$ cat src/rtl/rice_core_env_if.sv
// Interface between ex_stage and the machine-mode trap/CSR environment.
//  env modport (environment side):
//   out: privilege_level  current privilege (2'b11 M, 2'b00 U)
//        trap_pc          trap vector target (mtvec, direct mode)
//        return_pc        mret target (mepc)
//   in : exception_valid  ex_stage reports an exception this cycle
//        exception_code   value captured into mcause
//        exception_value  value captured into mtval
//        exception_pc     PC of the faulting instruction, captured into mepc
//        mret             ex_stage executes mret this cycle
//        inst_retired     an instruction retires this cycle
//  ex modport is the mirror image, used by ex_stage (or a testbench).
interface rice_core_env_if #(
    parameter int XLEN = 32
);
    logic [1:0]      privilege_level;
    logic [XLEN-1:0] trap_pc;
    logic [XLEN-1:0] return_pc;
    logic            exception_valid;
    logic [XLEN-1:0] exception_code;
    logic [XLEN-1:0] exception_value;
    logic [XLEN-1:0] exception_pc;
    logic            mret;
    logic            inst_retired;

    modport env (
        output privilege_level, trap_pc, return_pc,
        input  exception_valid, exception_code, exception_value, exception_pc,
        input  mret, inst_retired
    );

    modport ex (
        input  privilege_level, trap_pc, return_pc,
        output exception_valid, exception_code, exception_value, exception_pc,
        output mret, inst_retired
    );
endinterface

$ cat src/rtl/rice_core_env.sv
// Machine-mode trap/CSR environment.
// Holds the privilege level, mstatus (MIE/MPIE/MPP), mtvec, mepc, mcause, mtval,
// mscratch and the 64-bit mcycle/minstret counters. Captures exceptions and mret
// reported by ex_stage, supplies trap/return PCs and serves CSR accesses.
// Ports:
//  i_clk          clock
//  i_rst          synchronous reset, active-high
//  env_if         rice_core_env_if.env (privilege_level/trap_pc/return_pc out, events in)
//  i_csr_valid    CSR access strobe
//  i_csr_address  CSR address
//  i_csr_op       00 read, 01 write, 10 set, 11 clear
//  i_csr_wdata    write/set/clear operand
//  o_csr_rdata    current value of the addressed CSR (combinational)
//  o_csr_illegal  access is illegal (combinational, qualified by i_csr_valid)
module rice_core_env #(
    parameter int              XLEN         = 32,
    parameter bit              SUPPORT_USER = 1'b0,
    parameter logic [XLEN-1:0] RESET_MTVEC  = '0,
    parameter logic [XLEN-1:0] HART_ID      = '0
) (
    input  logic             i_clk,
    input  logic             i_rst,
    rice_core_env_if.env     env_if,
    input  logic             i_csr_valid,
    input  logic [11:0]      i_csr_address,
    input  logic [1:0]       i_csr_op,
    input  logic [XLEN-1:0]  i_csr_wdata,
    output logic [XLEN-1:0]  o_csr_rdata,
    output logic             o_csr_illegal
);
    typedef enum logic [1:0] {
        PRIV_U = 2'b00,
        PRIV_M = 2'b11
    } priv_t;

    priv_t           priv_reg, priv_next;
    logic            mie_reg, mie_next;
    logic            mpie_reg, mpie_next;
    logic [1:0]      mpp_reg, mpp_next;
    logic [XLEN-1:0] mtvec_reg, mtvec_next;
    logic [XLEN-1:0] mepc_reg, mepc_next;
    logic [XLEN-1:0] mcause_reg, mcause_next;
    logic [XLEN-1:0] mtval_reg, mtval_next;
    logic [XLEN-1:0] mscratch_reg, mscratch_next;
    logic [63:0]     mcycle_reg, mcycle_next;
    logic [63:0]     minstret_reg, minstret_next;

    logic [XLEN-1:0] mstatus_val;
    logic [XLEN-1:0] misa_val;
    logic [XLEN-1:0] csr_rdata;
    logic [XLEN-1:0] csr_wval;
    logic            csr_mapped;
    logic            csr_read_only;
    logic            csr_is_write;
    logic            csr_illegal;
    logic            csr_commit;
    logic            exc;

    assign exc = env_if.exception_valid;

    // Only MIE, MPIE and MPP are implemented; every other mstatus bit reads 0.
    always_comb begin
        mstatus_val        = '0;
        mstatus_val[3]     = mie_reg;
        mstatus_val[7]     = mpie_reg;
        mstatus_val[12:11] = mpp_reg;
    end

    // misa: MXL in the top two bits, I always present, U when user mode exists.
    always_comb begin
        misa_val                  = '0;
        misa_val[XLEN-1:XLEN-2]   = (XLEN == 32) ? 2'b01 : 2'b10;
        misa_val[8]               = 1'b1;
        misa_val[20]              = SUPPORT_USER;
    end

    // Address decode and read mux.
    always_comb begin
        csr_rdata     = '0;
        csr_mapped    = 1'b1;
        csr_read_only = 1'b0;
        case (i_csr_address)
            12'h300: csr_rdata = mstatus_val;
            12'h301: begin
                csr_rdata     = misa_val;
                csr_read_only = 1'b1;
            end
            12'h305: csr_rdata = mtvec_reg;
            12'h340: csr_rdata = mscratch_reg;
            12'h341: csr_rdata = mepc_reg;
            12'h342: csr_rdata = mcause_reg;
            12'h343: csr_rdata = mtval_reg;
            12'hB00: csr_rdata = mcycle_reg[XLEN-1:0];
            12'hB02: csr_rdata = minstret_reg[XLEN-1:0];
            12'hB80: begin
                if (XLEN == 32) csr_rdata = XLEN'(mcycle_reg[63:32]);
                else            csr_mapped = 1'b0;
            end
            12'hB82: begin
                if (XLEN == 32) csr_rdata = XLEN'(minstret_reg[63:32]);
                else            csr_mapped = 1'b0;
            end
            12'hF14: begin
                csr_rdata     = HART_ID;
                csr_read_only = 1'b1;
            end
            default: csr_mapped = 1'b0;
        endcase
    end

    assign csr_is_write = (i_csr_op != 2'b00);
    assign csr_illegal  = !csr_mapped
                        || (csr_is_write && (csr_read_only || i_csr_address[11:10] == 2'b11))
                        || (priv_reg == PRIV_U);
    assign csr_commit   = i_csr_valid && csr_is_write && !csr_illegal && !exc;

    always_comb begin
        case (i_csr_op)
            2'b01:   csr_wval = i_csr_wdata;
            2'b10:   csr_wval = csr_rdata | i_csr_wdata;
            2'b11:   csr_wval = csr_rdata & ~i_csr_wdata;
            default: csr_wval = csr_rdata;
        endcase
    end

    function automatic logic mpp_legal(input logic [1:0] v);
        return (v == 2'b11) || (SUPPORT_USER && v == 2'b00);
    endfunction

    // Next-state: CSR write first, then mret, then exception, so later
    // assignments implement the exception > mret > CSR write priority.
    always_comb begin
        priv_next     = priv_reg;
        mie_next      = mie_reg;
        mpie_next     = mpie_reg;
        mpp_next      = mpp_reg;
        mtvec_next    = mtvec_reg;
        mepc_next     = mepc_reg;
        mcause_next   = mcause_reg;
        mtval_next    = mtval_reg;
        mscratch_next = mscratch_reg;
        mcycle_next   = mcycle_reg + 64'd1;
        minstret_next = minstret_reg + {63'd0, env_if.inst_retired && !exc};

        if (csr_commit) begin
            case (i_csr_address)
                12'h300: begin
                    mie_next  = csr_wval[3];
                    mpie_next = csr_wval[7];
                    if (mpp_legal(csr_wval[12:11])) mpp_next = csr_wval[12:11];
                end
                12'h305: mtvec_next    = {csr_wval[XLEN-1:2], 2'b00};
                12'h340: mscratch_next = csr_wval;
                12'h341: mepc_next     = {csr_wval[XLEN-1:2], 2'b00};
                12'h342: mcause_next   = csr_wval;
                12'h343: mtval_next    = csr_wval;
                // Writing a counter half replaces it and suppresses the increment.
                12'hB00: begin
                    if (XLEN == 32) mcycle_next = {mcycle_reg[63:32], csr_wval[31:0]};
                    else            mcycle_next = 64'(csr_wval);
                end
                12'hB02: begin
                    if (XLEN == 32) minstret_next = {minstret_reg[63:32], csr_wval[31:0]};
                    else            minstret_next = 64'(csr_wval);
                end
                12'hB80: mcycle_next   = {csr_wval[31:0], mcycle_reg[31:0]};
                12'hB82: minstret_next = {csr_wval[31:0], minstret_reg[31:0]};
                default: ;
            endcase
        end

        if (env_if.mret) begin
            priv_next = priv_t'(mpp_reg);
            mie_next  = mpie_reg;
            mpie_next = 1'b1;
            mpp_next  = SUPPORT_USER ? PRIV_U : PRIV_M;
        end

        if (exc) begin
            mepc_next   = {env_if.exception_pc[XLEN-1:2], 2'b00};
            mcause_next = env_if.exception_code;
            mtval_next  = env_if.exception_value;
            mpie_next   = mie_reg;
            mie_next    = 1'b0;
            mpp_next    = priv_reg;
            priv_next   = PRIV_M;
        end
    end

    always_ff @(posedge i_clk) begin
        if (i_rst) begin
            priv_reg     <= PRIV_M;
            mie_reg      <= 1'b0;
            mpie_reg     <= 1'b0;
            mpp_reg      <= PRIV_M;
            mtvec_reg    <= {RESET_MTVEC[XLEN-1:2], 2'b00};
            mepc_reg     <= '0;
            mcause_reg   <= '0;
            mtval_reg    <= '0;
            mscratch_reg <= '0;
            mcycle_reg   <= '0;
            minstret_reg <= '0;
        end else begin
            priv_reg     <= priv_next;
            mie_reg      <= mie_next;
            mpie_reg     <= mpie_next;
            mpp_reg      <= mpp_next;
            mtvec_reg    <= mtvec_next;
            mepc_reg     <= mepc_next;
            mcause_reg   <= mcause_next;
            mtval_reg    <= mtval_next;
            mscratch_reg <= mscratch_next;
            mcycle_reg   <= mcycle_next;
            minstret_reg <= minstret_next;
        end
    end

    assign env_if.privilege_level = priv_reg;
    assign env_if.trap_pc         = {mtvec_reg[XLEN-1:2], 2'b00};
    assign env_if.return_pc       = {mepc_reg[XLEN-1:2], 2'b00};
    assign o_csr_rdata            = csr_rdata;
    assign o_csr_illegal          = i_csr_valid && csr_illegal;
endmodule

$ cat src/flat_wrapper.sv
// flat-port wrapper written by rule: the top's interface ports become plain ports
module rice_core_env_flat 
#(
    parameter int              XLEN         = 32,
    parameter bit              SUPPORT_USER = 1'b0,
    parameter logic [XLEN-1:0] RESET_MTVEC  = '0,
    parameter logic [XLEN-1:0] HART_ID      = '0
)
  (i_clk, i_rst, i_csr_valid, i_csr_address, i_csr_op, i_csr_wdata, o_csr_rdata, o_csr_illegal, env_if_privilege_level, env_if_trap_pc, env_if_return_pc, env_if_exception_valid, env_if_exception_code, env_if_exception_value, env_if_exception_pc, env_if_mret, env_if_inst_retired);
  rice_core_env_if #(.XLEN(XLEN)) env_if_i ();
  input  logic i_clk;
  input  logic i_rst;
  input  logic i_csr_valid;
  input  logic [11:0] i_csr_address;
  input  logic [1:0] i_csr_op;
  input  logic [XLEN-1:0] i_csr_wdata;
  output logic [XLEN-1:0] o_csr_rdata;
  output logic o_csr_illegal;
  output wire logic [$bits(env_if_i.privilege_level)-1:0] env_if_privilege_level;
  output wire logic [$bits(env_if_i.trap_pc)-1:0] env_if_trap_pc;
  output wire logic [$bits(env_if_i.return_pc)-1:0] env_if_return_pc;
  input wire logic [$bits(env_if_i.exception_valid)-1:0] env_if_exception_valid;
  input wire logic [$bits(env_if_i.exception_code)-1:0] env_if_exception_code;
  input wire logic [$bits(env_if_i.exception_value)-1:0] env_if_exception_value;
  input wire logic [$bits(env_if_i.exception_pc)-1:0] env_if_exception_pc;
  input wire logic [$bits(env_if_i.mret)-1:0] env_if_mret;
  input wire logic [$bits(env_if_i.inst_retired)-1:0] env_if_inst_retired;
  assign env_if_privilege_level = env_if_i.privilege_level;
  assign env_if_trap_pc = env_if_i.trap_pc;
  assign env_if_return_pc = env_if_i.return_pc;
  assign env_if_i.exception_valid = env_if_exception_valid;
  assign env_if_i.exception_code = env_if_exception_code;
  assign env_if_i.exception_value = env_if_exception_value;
  assign env_if_i.exception_pc = env_if_exception_pc;
  assign env_if_i.mret = env_if_mret;
  assign env_if_i.inst_retired = env_if_inst_retired;
  rice_core_env #(.XLEN(XLEN), .SUPPORT_USER(SUPPORT_USER), .RESET_MTVEC(RESET_MTVEC), .HART_ID(HART_ID)) u_core (.i_clk(i_clk), .i_rst(i_rst), .env_if(env_if_i), .i_csr_valid(i_csr_valid), .i_csr_address(i_csr_address), .i_csr_op(i_csr_op), .i_csr_wdata(i_csr_wdata), .o_csr_rdata(o_csr_rdata), .o_csr_illegal(o_csr_illegal));
endmodule
$ cat config.mk
export PLATFORM = ihp-sg13g2
export DESIGN_NAME = rice_core_env_flat
export DESIGN_NICKNAME = d
export VERILOG_FILES = /design/src/rtl/rice_core_env_if.sv /design/src/rtl/rice_core_env.sv /design/src/flat_wrapper.sv
export SDC_FILE = /design/constraint.sdc
export NUM_CORES = 1
export LEC_CHECK = 0
export CORE_MARGIN = 20
export CORE_UTILIZATION = 43
export CTS_BUF_LIST = sg13g2_buf_8
export DETAILED_ROUTE_END_ITERATION = 7
export DONT_BUFFER_PORTS = 1
export HOLD_SLACK_MARGIN = 0.15
export SETUP_SLACK_MARGIN = 0.1
export SLEW_MARGIN = 10
export SYNTH_ARGS = -nofsm -noshare
export SYNTH_HDL_FRONTEND = slang
export SYNTH_SLANG_ARGS = --single-unit
$ cat constraint.sdc
create_clock -name i_clk -period 2.4 [get_ports i_clk]
set_input_delay 0.12 -clock i_clk [delete_from_list [all_inputs] [get_ports i_clk]]
set_output_delay 0.12 -clock i_clk [all_outputs]
set_load 0.05 [all_outputs]
==> qor.yml <==
setup_path:
  crit_type: "in2reg"
  reg2reg_from: "u_core.env_if.privilege_level[0]"
  cpMaxStageDelayCell: "dlygate4sd3_1"
  cp.arrival_ns: 2.49
  path_delay_family: "buffers and inverters"
  ff2ff_path_depth: 10
  cp_cell_sequence: "nand3b_1 -> buf_2 -> nor3_1 -> buf_2 -> a21oi_2 -> and2_1 -> buf_1 -> nor4_1 -> a21oi_1 -> dlygate4sd3_1 -> o21ai_1 -> dlygate4sd3_1"
  cp-start-kind: "input port"
  worst-r2r-setup-slack_ns: 0.17
  cp_data_required_time_ns: 2.59
  cp_max_fo: 8
  crit_buf_inv: 5
  slowest_delay_ns: 0.40
  cp-end-kind: "flip-flop"
  setup.worst_path.start: "i_csr_address[10]"
  crit_cells: 12
pwr:
  p_int_mw: 8.52
  p_per_area_nw_per_um2: 235
  seqPwrFrac_pct: 64.1
  ir_worst_vdd_mv: 6.13
  power.switching_mw: 2.04
  power.clock.fraction_pct: 27.2
  p_leak_nw: 3070
  finalPower_mw: 10.6
  p_sw_share_pct: 19.3
  p_comb_share_pct: 8.7
final_layout:
  fin_util_pct: 49.7
  nets: 3473
  multi_input_area_um2: 20000
  drive_gt1_share_pct: 7.09
  synthToLayoutAreaGrowth_pct: 13.6
  fillers: 5331
  antenna_cells: 0
  fin_area_um2: 45000
  seqCellArea_um2: 14200
floorplanning:
  tap_cells: 0
  die_y_um: 343
  ios: 247
  core_area_um2: 90400
  die_area_um2: 118000
  rows: 79
  initial_utilization_pct: 43.8
  die_w_um: 343
sta:
  fmax_mhz: 434
  drv_fanout: 0
  tns_ns: 0
  maxSlewViolCount: 0
  relSlewSlack_pct: 73.9
  grt_setup_unrepaired: "no"
  setup_slack_ns: 0.0979
  finalSetupViolations: 0
  hold_viol_final: 0
  post-route-period-util_pct: 95.9
  clock-skew-final_ns: 0.0220
  worst-slew-pin-transition_ns: 0.655
  finalCriticalPeriod_ns: 2.30
synthesis:
  yosysSeqAreaShare_pct: 35.9
  syn_area_um2: 39600
  syn_inst: 2793
  synth_top_cell_by_area: "dfrbpq_1"
  synth_top_flop_cell: "dfrbpq_1"
  synth_area_leaders: "dfrbpq_1 (36%), o21ai_1 (6.6%), a21oi_1 (5.5%), nand3_1 (4.5%), nand2_1 (4.0%)"
  avgSynthCellArea_um2: 14.2
  synth_top_area_share_pct: 35.9
  ys_ff_latch: 290
  yosysUniqueCellTypes: 39
  ys_warn_count: 1
routing:
  routed-via-count: 25100
  route.detailed.drc: 0
  drt-pass1-iter-count: 5
  ant_nets: 0
  route.detailed.wl_per_inst_um: 43.9
  avgViaCountPerCell: 7.54
  finalWirelength_mm: 146
  drt-initial-drc-count: 2978
clocking:
  tritoncts: "done"
  clk_latency_ns: 0.32
  cts_buffers: 46
  path_clk_slew_ns: 0.04
  root_buffer: "buf_8"
  cts_sinks: 290
  htreeDepth: 3
  cts_max_path_buffers: 3
global_route:
  grt_max_degree: 113
  grt-ovfl-total: 0
  grt_pass1_wl_mm: 202
  grt_pass1_vias: 22900
  antenna_found_initial: 0
  grt_usage_pct: 15.6
status:
  status: "finished clean"
placed_design:
  io_buffers: 0
  place_area_um2: 40300
  pre_cts_slack_ns: 0.261
  globalplace.congestion: 0.683
  hpwlAfterDp_mm: 113
worst_hold_path:
  whs_path_depth: 2
  min_from: "env_if_exception_valid"
  min_path_type: "in2reg"
run:
  cap_violations: 0
==> cell type report <==
class | count | area share [%]
Tie cell | 294 | 4.74
Sequential cell | 290 | 31.6
Multi-Input combinational cell | 2004 | 44.6
Timing Repair Buffer | 625 | 15.7
Clock inverter | 4 | 0.0565
Inverter | 64 | 0.778
Clock buffer | 49 | 2.57
==> worst paths after layout <==
kind                                                 to
worst max-delay path              u_core.mcause_reg[23]
worst min-delay path                 u_core.mepc_reg[5]
worst max register to register    u_core.mcause_reg[23]
worst min register to register  u_core.mscratch_reg[20]
==> power by group through the flow <==
stage | logic [mW] | registers [mW] | clock network (mW)
3_5_place_dp | 0.642 | 6.84 | 0
5_1_grt | 0.971 | 6.77 | 3.01
2_1_floorplan | 0.513 | 6.79 | 0
4_1_cts | 0.860 | 6.77 | 2.84
6_report | 0.917 | 6.77 | 2.87
3_3_place_gp | 0.631 | 6.84 | 0
==> metrics by stage <==
stage          cells  hold slack (ns)
4_1_cts         3308            0.151
3_5_place_dp    3054            0.241
2_1_floorplan   3085            0.234
3_3_place_gp    3053            0.246
5_1_grt         3330            0.154
6_report        3330           0.0446
==> Yosys cell counts, types with 15 or more instances <==
cell type and n:
a22oi_1 143, a21oi_1 238, nand2b_1 23, nor4_1 45, buf_4 106, or2_1 17, nor2b_1 15, nor3_1 97
nor2_1 166, a21o_1 35, nand3b_1 15, o21ai_1 286, nor4_2 18, and3_1 71, nand2_1 217, nand4_1 91
buf_2 134, dfrbpq_1 290, mux2_1 36, buf_1 143, xnor2_1 42, inv_1 63, and2_1 92, nand3_1 197
a221oi_1 57, buf_8 48, and4_1 37
==> per-layer routing <==
layer / track usage, % / vias up / wire, µm
Metal3: 24.1 / 2269 / 62600
Metal5: 0.377 / - / 2100
Metal4: 3.73 / 153 / 21500
Metal1: - / 10900 / -
Metal2: 35.8 / 11800 / 60100
==> cells by family (layout without fill, tap and decap cells) <==
group | after synthesis | in the layout | synth area share, %
AO/OA/AOI/OAI | 765 | 765 | 19.4
XOR/XNOR | 53 | 53 | 1.94
buffers and inverters | 497 | 742 | 13.5
flip-flops | 290 | 290 | 35.9
multiplexers | 36 | 36 | 1.65
other | 2 | 294 | 0.0367
AND/OR/NAND/NOR | 1150 | 1150 | 27.6
==> cell usage in the layout (no fill, tap or decap), types with 3 or more instances in the layout <==
cell,netlist,routed
inv_2,1,3
o21ai_1,286,286
nor2b_1,15,15
and4_1,37,35
or3_1,12,12
buf_8,48,73
dlygate4sd3_1,0,201
nor2_1,166,165
nor4_2,18,19
nand3_1,197,197
buf_2,134,74
a21oi_2,6,6
a21oi_1,238,238
a221oi_1,57,57
nand2_2,10,12
inv_1,63,65
a21o_1,35,35
dfrbpq_1,290,290
nor4_1,45,44
nand2b_1,23,22
nand2_1,217,215
mux2_1,36,36
and2_1,92,92
nor3_1,97,97
tiehi,1,290
nand3b_1,15,15
xor2_1,11,11
or4_1,8,8
buf_1,143,300
or2_1,17,17
and3_1,71,71
xnor2_1,42,42
nor3_2,10,10
buf_4,106,26
nor2_2,7,8
a22oi_1,143,143
tielo,1,4
nand4_1,91,91
==> repair_timing <==
| action | CTS | global route |
|---|---|---|
| gates resized for setup | 0 | 8 |
| endpoints found under the hold margin | 210 | 0 |
| hold buffers | 201 | 0 |
| setup buffers | 0 | 5 |
| setup endpoints to repair | 0 | 14 |
Power figures use the tool's default switching activity.
